### config.mk
export PLATFORM = ihp-sg13g2
export DESIGN_NAME = seg7_scan_driver
export DESIGN_NICKNAME = d
export VERILOG_FILES = /design/src/rtl/seg7_pkg.sv /design/src/rtl/seg7_hex_decode.sv /design/src/rtl/seg7_scan_driver.sv
export SDC_FILE = /design/constraint.sdc
export NUM_CORES = 1
export LEC_CHECK = 0
export CAP_MARGIN = 30
export CORE_MARGIN = 30
export CORE_UTILIZATION = 46
export CTS_BUF_LIST = sg13g2_buf_4 sg13g2_buf_8
export CTS_CLUSTER_DIAMETER = 80
export DETAILED_ROUTE_END_ITERATION = 7
export DONT_BUFFER_PORTS = 1
export GPL_TIMING_DRIVEN = 0
export HOLD_SLACK_MARGIN = 0.15
export PLACE_DENSITY = 0.64
export SYNTH_ARGS = -nofsm -noshare
export SYNTH_HDL_FRONTEND = slang
export SYNTH_SLANG_ARGS = --single-unit
export TNS_END_PERCENT = 20
### constraint.sdc
create_clock -name clk -period 4 [get_ports clk]
set_clock_uncertainty 0.15 [all_clocks]
set_input_delay 0.8 -clock clk [delete_from_list [all_inputs] [get_ports clk]]
set_output_delay 0.8 -clock clk [all_outputs]
set_load 0.05 [all_outputs]
### src/rtl/seg7_pkg.sv
// seg7_pkg: shared scan state, blanking constants and hex glyph table
package seg7_pkg;
  typedef enum logic {ST_ON, ST_GAP} scan_state_t;
  localparam logic [7:0] SEG_BLANK = 8'hFF;
  localparam logic [3:0] AN_OFF = 4'b1111;
  localparam logic [7:0] GLYPH [16] = '{
    8'hC0, 8'hF9, 8'hA4, 8'hB0, 8'h99, 8'h92, 8'h82, 8'hF8,
    8'h80, 8'h90, 8'h88, 8'h83, 8'hC6, 8'hA1, 8'h86, 8'h8E
  };
endpackage

### src/rtl/seg7_hex_decode.sv
// seg7_hex_decode: nibble plus decimal-point request to active-low segments
module seg7_hex_decode
  import seg7_pkg::*;
(
  input  logic [3:0] i_nibble,
  input  logic       i_dp,
  output logic [7:0] o_seg
);
  assign o_seg = {~i_dp, GLYPH[i_nibble][6:0]};
endmodule

### src/rtl/seg7_scan_driver.sv
// seg7_scan_driver: 4-digit multiplexed 7-segment scanner with ghosting gap and zero blanking
module seg7_scan_driver
  import seg7_pkg::*;
#(
  parameter int REFRESH_DIV = 100000,
  parameter int GAP_CYCLES = 16
) (
  input  logic        clk,
  input  logic        rst_n,
  input  logic        load,
  input  logic [15:0] value,
  input  logic [3:0]  dp_in,
  input  logic        blank_en,
  output logic [7:0]  segments,
  output logic [3:0]  anodes
);
  localparam int CMAX = REFRESH_DIV > GAP_CYCLES ? REFRESH_DIV : GAP_CYCLES;
  localparam int CW = $clog2(CMAX);
  scan_state_t r_state, w_state_n;
  logic [1:0]    r_idx, w_idx_n, w_nidx;
  logic [CW-1:0] r_cnt, w_cnt_n;
  logic [15:0]   r_val;
  logic [3:0]    r_dp, r_an, w_an_n;
  logic [7:0]    r_seg, w_seg_n, w_glyph;
  logic          w_blank;
  assign w_nidx = r_idx + 2'd1;
  assign w_blank = blank_en && (w_nidx != 2'd0) && ((r_val >> {w_nidx, 2'b00}) == 16'd0);
  seg7_hex_decode u_dec (
    .i_nibble (r_val[4*w_nidx +: 4]),
    .i_dp     (r_dp[w_nidx]),
    .o_seg    (w_glyph)
  );
  // holding registers capture the display word on the load strobe
  always_ff @(posedge clk or negedge rst_n)
    if (!rst_n) begin
      r_val <= '0;
      r_dp <= '0;
    end else if (load) begin
      r_val <= value;
      r_dp <= dp_in;
    end
  // scan state, counters and outputs; outputs change only at slot boundaries
  always_ff @(posedge clk or negedge rst_n)
    if (!rst_n) begin
      r_state <= ST_ON;
      r_idx <= '0;
      r_cnt <= '0;
      r_an <= 4'b1110;
      r_seg <= 8'hC0;
    end else begin
      r_state <= w_state_n;
      r_idx <= w_idx_n;
      r_cnt <= w_cnt_n;
      r_an <= w_an_n;
      r_seg <= w_seg_n;
    end
  // next-state: ON slot ends into an all-off gap, gap end lights the next digit
  always_comb begin
    w_state_n = r_state;
    w_idx_n = r_idx;
    w_cnt_n = r_cnt + 1'b1;
    w_an_n = r_an;
    w_seg_n = r_seg;
    if (r_state == ST_ON) begin
      if (r_cnt == CW'(REFRESH_DIV - 1)) begin
        w_state_n = ST_GAP;
        w_cnt_n = '0;
        w_an_n = AN_OFF;
        w_seg_n = SEG_BLANK;
      end
    end else if (r_cnt == CW'(GAP_CYCLES - 1)) begin
      w_state_n = ST_ON;
      w_cnt_n = '0;
      w_idx_n = w_nidx;
      w_an_n = w_blank ? AN_OFF : ~(4'b0001 << w_nidx);
      w_seg_n = w_blank ? SEG_BLANK : w_glyph;
    end
  end
  assign segments = r_seg;
  assign anodes = r_an;
endmodule
==> results.sh, run 1 <==
export IMPL_drv_fanout=0
export IMPL_first_global_vias=1737
export IMPL_finalCriticalPeriod_ns=2.04
export IMPL_grt_antenna_before_repair=0
export IMPL_grt_max_degree=53
export IMPL_vias_per_cell=6.41
export IMPL_rsz0062_at_grt="no"
export IMPL_cts_tree="built"
export IMPL_fin_nets=272
export IMPL_outcome="complete, no violations"
export IMPL_postCtsSetupBuffers=0
export IMPL_ff2ff_setup_slack_ns=1.96
export IMPL_overflow=0
export IMPL_root_buffer="buf_4"
export IMPL_vdd_ir_drop_max_mv=1.67
export IMPL_htree_levels=3
export IMPL_start_util_pct=46.5
export IMPL_cp_num_cells=9
export IMPL_max_stage_delay_ns=0.30
export IMPL_finalMaxSlewViolations=0
export IMPL_min_from="r_cnt[8]"
export IMPL_pwr_share_clk_pct=20.7
export IMPL_finalHoldViolations=0
export IMPL_fillers=546
export IMPL_globalRoutemetal3Util_pct=6.91
export IMPL_ioPinCount=36
export IMPL_dpl_cell_area_um2=4600
export IMPL_drt_iter0_drc=148
export IMPL_r2r_start="r_idx[1]"
export IMPL_synth_warning_count=1
export IMPL_synth_area_per_cell_um2=20.2
export IMPL_place_congestion=0.512
export IMPL_critPathMaxFanout=8
export IMPL_stdcell_count=250
export IMPL_synth_commonest_cells="dfrbpq_1 (52), mux2_1 (21), nand2_1 (19), nor2_1 (16), o21ai_1 (14)"
export IMPL_power_switching_uw=141
export IMPL_grt_pass1_wl_um=11200
export IMPL_hold_path_end="r_cnt[8]"
export IMPL_crit_path_start_kind="flip-flop"
export IMPL_area_growth_synth_to_final_pct=6.06
export IMPL_rr_endpoint="segments[3]"
export IMPL_switching_share_pct=14.8
export IMPL_drtPass1Iterations=4
export IMPL_tns_ns=0
export IMPL_fp_dieW_um=159
export IMPL_multi_input_area_um2=1780
export IMPL_vias=1602
export IMPL_cell_internal_pwr_uw=812
export IMPL_end_kind="flip-flop"
export IMPL_fmax_mhz=490
export IMPL_crit_chain="buf_16 -> buf_1 -> mux4_1 -> buf_4 -> buf_1 -> nor2_2 -> nand4_1 -> and2_2 -> a21oi_1"
export IMPL_metal2_usage_pct=9.06
export IMPL_slowest_stage="mux4_1"
export IMPL_die_area_um2=25300
export IMPL_clkTransAtPathRegs_ns=0.05
export IMPL_cts_buffers=9
export IMPL_min_path_cells=1
export IMPL_relSlewSlack_pct=88.2
export IMPL_antenna_cells=0
export IMPL_crit_family="simple AND/OR/NAND/NOR gates"
export IMPL_period_share_pct=51.0
export IMPL_syn_inst=224
export IMPL_cap_violations=0
export IMPL_yosysTopAreaCell="dfrbpq_1"
export IMPL_metal3_wirelength_um=3560
export IMPL_min_path_type="flip-flop to flip-flop"
export IMPL_avgRoutedWirePerCell_um=28.5
export IMPL_wl_metal2_um=3450
export IMPL_ys_seq_area_share_pct=56.3
export IMPL_drive_above_1_share_pct=8.00
export IMPL_metal4_length_um=118
export IMPL_drc_errors=0
export IMPL_clockBufferDepth=2
export IMPL_crit_required_ns=3.96
export IMPL_rows=26
export IMPL_placed_cells=234
export IMPL_grt_busiest_layer="Metal2"
export IMPL_power_density_nw_per_um2=199
export IMPL_nWellTaps=0
export IMPL_route_final_wire_length_um=7130
export IMPL_synthFlopType="dfrbpq_1"
export IMPL_fin_area_um2=4800
export IMPL_syn_area_um2=4520
export IMPL_postCtsHoldBufs=3
export IMPL_cts_resized=0
export IMPL_worst_pin_slew_ns=0.295
export IMPL_finalSetupViolations=0
export IMPL_synth_cell_type_count=28
export IMPL_path_buf_inv=4
export IMPL_io_buffer_count=0
export IMPL_seqCellArea_um2=2550
export IMPL_cts_sinks=52
export IMPL_detailed_place_hpwl_um=5170
export IMPL_die_height_um=159
export IMPL_synth_most_common_cell="dfrbpq_1"
export IMPL_ant_nets=0
export IMPL_synthesis_nets=248
export IMPL_synth_seq_cells=52
export IMPL_grt_use_metal4_pct=0
export IMPL_clk_latency_ns=0.23
export IMPL_core_um2=9720
export IMPL_synthTopCellsByArea="dfrbpq_1 (56%), mux2_1 (8.4%), mux4_1 (4.2%)"
export IMPL_rr_worst_depth=9
export IMPL_p_leak_nw=332
export IMPL_timing_hold_ws_ns=0.148
export IMPL_cpMostUsedCell="buf_1"
export IMPL_arrival_ns=2.00
export IMPL_grt_util_all_layers_pct=3.94
export IMPL_seqPwrFrac_pct=74.3
export IMPL_synth_top_area_share_pct=56.3
export IMPL_comb_power_share_pct=5.0
export IMPL_crit_type="flip-flop to flip-flop"
[sequential cells by signal, indices dropped and copies added (netlist names)]
name and cells:
r_val 16, segments 8, anodes 4, r_dp 4
r_state 1, r_idx 2, r_cnt 17
[power groups by stage]
stage | clock network (mW) | registers (mW) | logic, mW
CTS | 0.203 | 0.708 | 0.0477
detailed placement | 0 | 0.717 | 0.0476
finish | 0.197 | 0.708 | 0.0478
floorplan | 0 | 0.713 | 0.0400
global route | 0.222 | 0.708 | 0.0522
global placement | 0 | 0.716 | 0.0450
[cell families (layout without fill, tap and decap cells)]
family	count (synthesis)	count (layout)	synth area share (%)
xor gates and xnor gates	18	18	5.78
buffers and inverters	23	49	4.33
DFF	52	52	56.3
muxes	26	26	12.6
AOI/OAI and AO/OA	26	26	5.29
and+or+nand+nor	79	79	15.6
[cells in the final DEF, fill, tap and decap left out, types with 4 or more instances in the layout]
cell,Yosys,routed
inv_1,13,17
xor2_1,6,6
mux2_1,21,21
buf_4,1,10
a21oi_1,10,10
o21ai_1,14,14
nand2_1,19,19
buf_2,4,4
buf_1,4,14
xnor2_1,12,12
dfrbpq_1,52,52
mux4_1,5,5
nor4_1,4,4
nand4_1,10,10
nor2_2,4,4
nor2_1,16,16
nand3_1,10,10
[per-stage QoR]
step / setup WS (ns) / total power, mW / utilization (%)
after CTS: 1.95 / 0.958 / 49.4
after detailed placement: 1.97 / 0.764 / 47.3
after global placement: 2.42 / 0.761 / 46.5
after floorplan: 2.52 / 0.753 / -
after global routing: 1.84 / 0.983 / 49.4
final: 1.96 / 0.953 / 49.4
[final cells by class]
class / instances / area share, %
Multi-Input combinational cell: 149 / 37.1
Buffer: 10 / 2.61
Clock inverter: 4 / 0.454
Clock buffer: 9 / 2.72
Timing Repair Buffer: 13 / 2.53
Inverter: 13 / 1.48
Sequential cell: 52 / 53.1
[how the worst max path moves through the flow]
stage,endpoint,slack [ns],start
2_1_floorplan,segments[1],2.52,blank_en
3_3_place_gp,segments[5],2.42,blank_en
3_5_place_dp,segments[5],1.97,r_idx[1]
4_1_cts,segments[5],1.95,r_idx[1]
5_1_grt,segments[5],1.84,r_idx[1]
6_report,segments[3],1.96,r_idx[1]
[layer usage]
metal | up-vias | share of wire, %
Metal3 | 18 | 50
Metal2 | 707 | 48
Metal4 | 0 | 1.7
Metal5 | - | 0
Metal1 | 877 | -
(Power assumes the default switching activity.)
==> inputs of run 2 (changes only) <==
PLACE_DENSITY = 0.67   (was 0.64)
clock period = 1.7 ns   (was 4 ns; I/O delays follow)
==> run 2 against run 1 <==
The run now ends with max-fanout violations unresolved; power increased by 140%; largest cell class unchanged; critical endpoint is now segments[0]; register-to-register slack got worse by 1.9 ns; highest routed layer is now Metal5; via count up 4.6%; setup slack worse by 1.9 ns.
==> results.sh, run 2 (synthesized netlist as in run 1, its figures left out) <==
export IMPL_root_buffer="buf_4"
export IMPL_slowest_stage="mux4_1"
export IMPL_utilization_pct=54.0
export IMPL_grt_util_all_layers_pct=4.28
export IMPL_top_register="r_cnt"
export IMPL_end_kind="flip-flop"
export IMPL_finalSetupViolations=0
export IMPL_drt_iter0_drc=61
export IMPL_critPathMaxFanout=8
export IMPL_cp_num_cells=10
export IMPL_outcome="finished, violations left"
export IMPL_core_um2=9720
export IMPL_vias=1676
export IMPL_violations="max-fanout violations"
export IMPL_worst_pin_slew_ns=0.254
export IMPL_rr_endpoint="segments[0]"
export IMPL_max_stage_delay_ns=0.24
export IMPL_wl_metal2_um=3800
export IMPL_mostFrequentLayoutCells="dfrbpq_1 (51), dlygate4sd3_1 (24), mux2_1 (21)"
export IMPL_detailed_place_hpwl_um=5330
export IMPL_largest_register_ffs=17
export IMPL_area_growth_synth_to_final_pct=15.9
export IMPL_crit_required_ns=1.67
export IMPL_clkTransAtPathRegs_ns=0.05
export IMPL_place_congestion=0.516
export IMPL_drive_above_1_share_pct=10.9
export IMPL_critPathLaunch="r_idx[1]"
export IMPL_min_from="anodes[3]"
export IMPL_first_global_vias=1903
export IMPL_power_density_nw_per_um2=438
export IMPL_vias_per_cell=6.09
export IMPL_crit_chain="buf_16 -> buf_4 -> mux4_1 -> buf_4 -> buf_2 -> nor2_2 -> nand4_1 -> buf_4 -> nand4_1 -> nor2b_1"
export IMPL_drtPass1Iterations=4
export IMPL_cpMostUsedCell="buf_4"
export IMPL_drc_errors=0
export IMPL_cts_buffers=9
export IMPL_cap_violations=0
export IMPL_metal4_length_um=20
export IMPL_nWellTaps=0
export IMPL_rows=26
export IMPL_fillers=512
export IMPL_grt_max_degree=53
export IMPL_fin_nets=297
export IMPL_metal3_wirelength_um=3710
export IMPL_seqCellArea_um2=2550
export IMPL_min_path_cells=2
export IMPL_finalCriticalPeriod_ns=1.59
export IMPL_finalHoldViolations=0
export IMPL_antenna_cells=0
export IMPL_htree_levels=3
export IMPL_cts_tree="built"
export IMPL_setup_ws_ns=0.106
export IMPL_min_path_type="flip-flop to flip-flop"
export IMPL_crit_path_start_kind="flip-flop"
export IMPL_multi_input_area_um2=1790
export IMPL_arrival_ns=1.57
export IMPL_avgRoutedWirePerCell_um=27.4
export IMPL_die_area_um2=25300
export IMPL_clk_latency_ns=0.24
export IMPL_tns_ns=0
export IMPL_overflow=0
export IMPL_start_util_pct=46.5
export IMPL_io_buffer_count=0
export IMPL_crit_type="flip-flop to flip-flop"
export IMPL_relSlewSlack_pct=89.9
export IMPL_ant_nets=0
export IMPL_route_final_wire_length_um=7530
export IMPL_cts_sinks=52
export IMPL_fp_dieW_um=159
export IMPL_ff2ff_setup_slack_ns=0.11
export IMPL_rr_worst_depth=10
export IMPL_drv_fanout=1
export IMPL_die_height_um=159
export IMPL_setup_worst_path_end="segments[0]"
export IMPL_place_ws_ns=-0.316
export IMPL_path_buf_inv=5
export IMPL_final_common_cell="dfrbpq_1"
export IMPL_grt_antenna_before_repair=0
export IMPL_period_share_pct=93.8
export IMPL_finalMaxSlewViolations=0
export IMPL_vdd_ir_drop_max_mv=4.30
export IMPL_crit_family="buffers and inverters"
export IMPL_r2r_start="r_idx[1]"
export IMPL_grt_pass1_wl_um=12300
export IMPL_clockBufferDepth=2
export IMPL_fmax_mhz=627
export IMPL_ioPinCount=36
export IMPL_p_leak_nw=318
[run 2: what timing repair did]
action,4_1_cts,5_1_grt
gates resized for setup,2,8
setup buffers,1,2
setup endpoints to repair,11,11
pin swaps,1,2
hold buffers,23,2
hold endpoints to repair,75,52
[run 2: worst min-delay path by stage]
stage / endpoint / slack (ns)
4_1_cts: r_cnt[0] / 0.09
3_3_place_gp: r_cnt[3] / 0.12
3_5_place_dp: r_cnt[3] / 0.13
5_1_grt: r_cnt[2] / 0.16
6_report: anodes[3] / 0.14
2_1_floorplan: r_cnt[3] / 0.11
[run 2: area by class of cell]
| class | instances | share of cell area (%) |
|---|---|---|
| buffer | 10 | 2.39 |
| clock buffer | 9 | 2.49 |
| clock inverter | 4 | 0.415 |
| inverter | 13 | 1.35 |
| multi-input combinational | 149 | 34.0 |
| sequential | 52 | 48.6 |
| timing repair buffer | 38 | 10.7 |
[run 2: per-layer routing]
metal	track usage, %	up-vias	part of all wire, %
Metal1	-	924	-
Metal2	10.0	742	50
Metal3	7.37	8	49
Metal4	0	2	0.27
Metal5	0	-	0.080
[run 2: where the power goes]
| group | switching [mW] | internal [mW] |
|---|---|---|
| sequential | 0.0193 | 1.65 |
| combinational | 0.0732 | 0.0955 |
| clock | 0.261 | 0.202 |
| total | 0.353 | 1.94 |
[run 2: stage by stage]
step,total power [mW],instance area (um^2),std cells,hold WS (ns)
after CTS,2.28,5150,271,0.0863
after floorplan,1.77,4520,224,0.109
after detailed placement,1.80,4600,234,0.130
after global routing,2.38,5240,275,0.161
after global placement,1.79,4520,224,0.119
final,2.30,5240,275,0.143
[run 2: worst reg2reg max path, delay by kind of cell (launching register included)]
kind                   cells  stage delay, ns
flip-flops                 1            0.21
AND/OR/NAND/NOR            4            0.37
buffers and inverters      5            0.51
multiplexers               1            0.24
==> inputs of run 3 (changes only) <==
RECOVER_POWER = 50   (was unset)
SYNTH_HIERARCHICAL = 1   (was unset)
==> run 3 against run 2 <==
The flow still finishes with violations (max-fanout violations); sequential share of layout area decreased by 2.4 points; global-route usage rose by 0.057 points; design area rose by 5.1%; die area rose by 4.2%; critical endpoint is now segments[1]; largest cell class unchanged.
==> results.sh, run 3 <==
export IMPL_outcome="finished, violations left"
export IMPL_violations="max-fanout violations"
export IMPL_grt_max_degree=53
export IMPL_finalMaxSlewViolations=0
export IMPL_clkTransAtPathRegs_ns=0.05
export IMPL_largest_register_ffs=17
export IMPL_relSlewSlack_pct=72.6
export IMPL_critPathMaxFanout=8
export IMPL_synthFlopType="dfrbpq_1"
export IMPL_metal3_wirelength_um=3800
export IMPL_fp_dieW_um=162
export IMPL_die_area_um2=26400
export IMPL_synthesis_nets=271
export IMPL_worst_pin_slew_ns=0.686
export IMPL_cts_buffers=9
export IMPL_synth_most_common_cell="dfrbpq_1"
export IMPL_place_congestion=0.511
export IMPL_die_height_um=162
export IMPL_root_buffer="buf_4"
export IMPL_top_register="r_cnt"
export IMPL_area_growth_synth_to_final_pct=14.1
export IMPL_first_global_vias=2010
export IMPL_drc_errors=0
export IMPL_io_buffer_count=0
export IMPL_overflow=0
export IMPL_vias=1871
export IMPL_antenna_cells=0
export IMPL_synth_commonest_cells="dfrbpq_1 (52), mux2_1 (22), inv_1 (18), nand3_1 (16), nor3_1 (16)"
export IMPL_ys_seq_area_share_pct=52.8
export IMPL_synth_cell_type_count=34
export IMPL_grt_pass1_wl_um=13000
export IMPL_drt_iter0_drc=79
export IMPL_p_leak_nw=338
export IMPL_highest_signal_layer="Metal4"
export IMPL_syn_area_um2=4830
export IMPL_wl_metal2_um=4250
export IMPL_crit_family="simple AND/OR/NAND/NOR gates"
export IMPL_finalCriticalPeriod_ns=1.62
export IMPL_clk_latency_ns=0.23
export IMPL_cts_sinks=52
export IMPL_start_util_pct=46.5
export IMPL_place_ws_ns=-0.126
export IMPL_rsz0062_at_grt="no"
export IMPL_setup_ws_ns=0.0804
export IMPL_grt_antenna_before_repair=0
export IMPL_synthTopCellsByArea="dfrbpq_1 (53%), mux2_1 (8.3%), mux4_1 (3.2%)"
export IMPL_vdd_ir_drop_max_mv=3.56
export IMPL_fin_nets=318
export IMPL_core_um2=10400
export IMPL_syn_inst=247
export IMPL_synth_warning_count=4
export IMPL_cap_violations=0
export IMPL_min_path_type="flip-flop to flip-flop"
export IMPL_arrival_ns=1.59
export IMPL_avgRoutedWirePerCell_um=27.4
export IMPL_yosysTopAreaCell="dfrbpq_1"
export IMPL_max_stage_delay_ns=0.30
export IMPL_cts_tree="built"
export IMPL_vias_per_cell=6.32
export IMPL_ant_nets=0
export IMPL_finalSetupViolations=0
export IMPL_htree_levels=3
export IMPL_finalHoldViolations=0
export IMPL_tns_ns=0
export IMPL_rows=27
export IMPL_crit_type="flip-flop to flip-flop"
export IMPL_nWellTaps=0
export IMPL_slowest_stage="mux4_1"
export IMPL_fmax_mhz=617
export IMPL_crit_path_start_kind="flip-flop"
export IMPL_mostFrequentLayoutCells="dfrbpq_1 (52), inv_1 (22), mux2_1 (22), dlygate4sd3_1 (22), buf_4 (17)"
export IMPL_synth_area_per_cell_um2=19.5
export IMPL_grt_util_all_layers_pct=4.33
export IMPL_detailed_place_hpwl_um=5800
export IMPL_route_final_wire_length_um=8100
export IMPL_path_buf_inv=3
export IMPL_synth_seq_cells=52
export IMPL_crit_required_ns=1.67
export IMPL_metal4_length_um=50
export IMPL_utilization_pct=53.1
export IMPL_power_density_nw_per_um2=422
export IMPL_period_share_pct=95.3
export IMPL_drv_fanout=1
export IMPL_clockBufferDepth=2
export IMPL_synth_top_area_share_pct=52.8
export IMPL_crit_chain="buf_4 -> mux4_1 -> buf_16 -> buf_1 -> nor2_2 -> nand2b_1 -> o21ai_1 -> nor3_1 -> a22oi_1"
export IMPL_end_kind="flip-flop"
export IMPL_ioPinCount=36
export IMPL_finalPower_mw=2.33
export IMPL_drtPass1Iterations=4
export IMPL_final_common_cell="dfrbpq_1"
export IMPL_drive_above_1_share_pct=12.8
[run 3: cell count changes after synthesis, sizes merged, moves of 6 or more]
cell and change:
nand3 +6, a21oi -7, buf +6, nor2 -6, a22oi +6, nand4 -7
nand2 -9, nor3 +15
[run 3: cells by family after synthesis]
group                  after synthesis  share of synthesized area, %
AND/OR/NAND/NOR                     92                          18.3
flip-flops                          52                          52.8
buffers and inverters               34                          6.61
multiplexers                        26                          11.4
AO/OA/AOI/OAI                       25                          5.48
XOR/XNOR                            18                          5.41
[run 3: worst paths after layout]
check / start / end / slack [ns] / cells past startpoint
setup / recovery: r_idx[0] / segments[1] / 0.08 / 9
hold / removal: r_cnt[0] / r_cnt[0] / 0.15 / 1
setup reg to reg: r_idx[0] / segments[1] / 0.08 / 9
hold reg to reg: r_cnt[0] / r_cnt[0] / 0.15 / 1
max in group asynchronous: rst_n / anodes[2] / 0.61 / 1
min in group asynchronous: rst_n / segments[2] / 0.75 / 1
[run 3: cell type report]
cell class | count | area [um^2]
plain buffers | 16 | 227
flip-flops and latches | 52 | 2550
clock buffers | 9 | 131
repair buffers | 36 | 494
fillers | 578 | 4880
clock inverters | 4 | 21.8
inverters | 18 | 98.0
multi-input cells | 161 | 1990
[run 3: through the flow]
| step | hold slack (ns) | std cells | instance area [um^2] |
|---|---|---|---|
| after floorplan | 0.109 | 247 | 4830 |
| after global placement | 0.120 | 247 | 4830 |
| after detailed placement | 0.129 | 259 | 4920 |
| after CTS | 0.0812 | 295 | 5440 |
| after global routing | 0.169 | 296 | 5510 |
| final | 0.150 | 296 | 5510 |
[run 3: metal layers]
metal,up-vias,GRT usage (%)
Metal5,-,0
Metal3,17,7.27
Metal2,847,10.4
Metal1,1007,-
Metal4,0,0
[run 3: power by group]
part	total, mW	internal, mW	switching, mW
clock network	0.463	0.202	0.260
logic	0.183	0.106	0.0775
registers	1.68	1.66	0.0199
[run 3: what timing repair did]
action,in CTS,in global routing
hold buffers,22,1
gates resized for setup,3,12
endpoints found under the setup margin,11,10
hold endpoints to repair,74,52
setup buffers,1,0
pin swaps,0,2
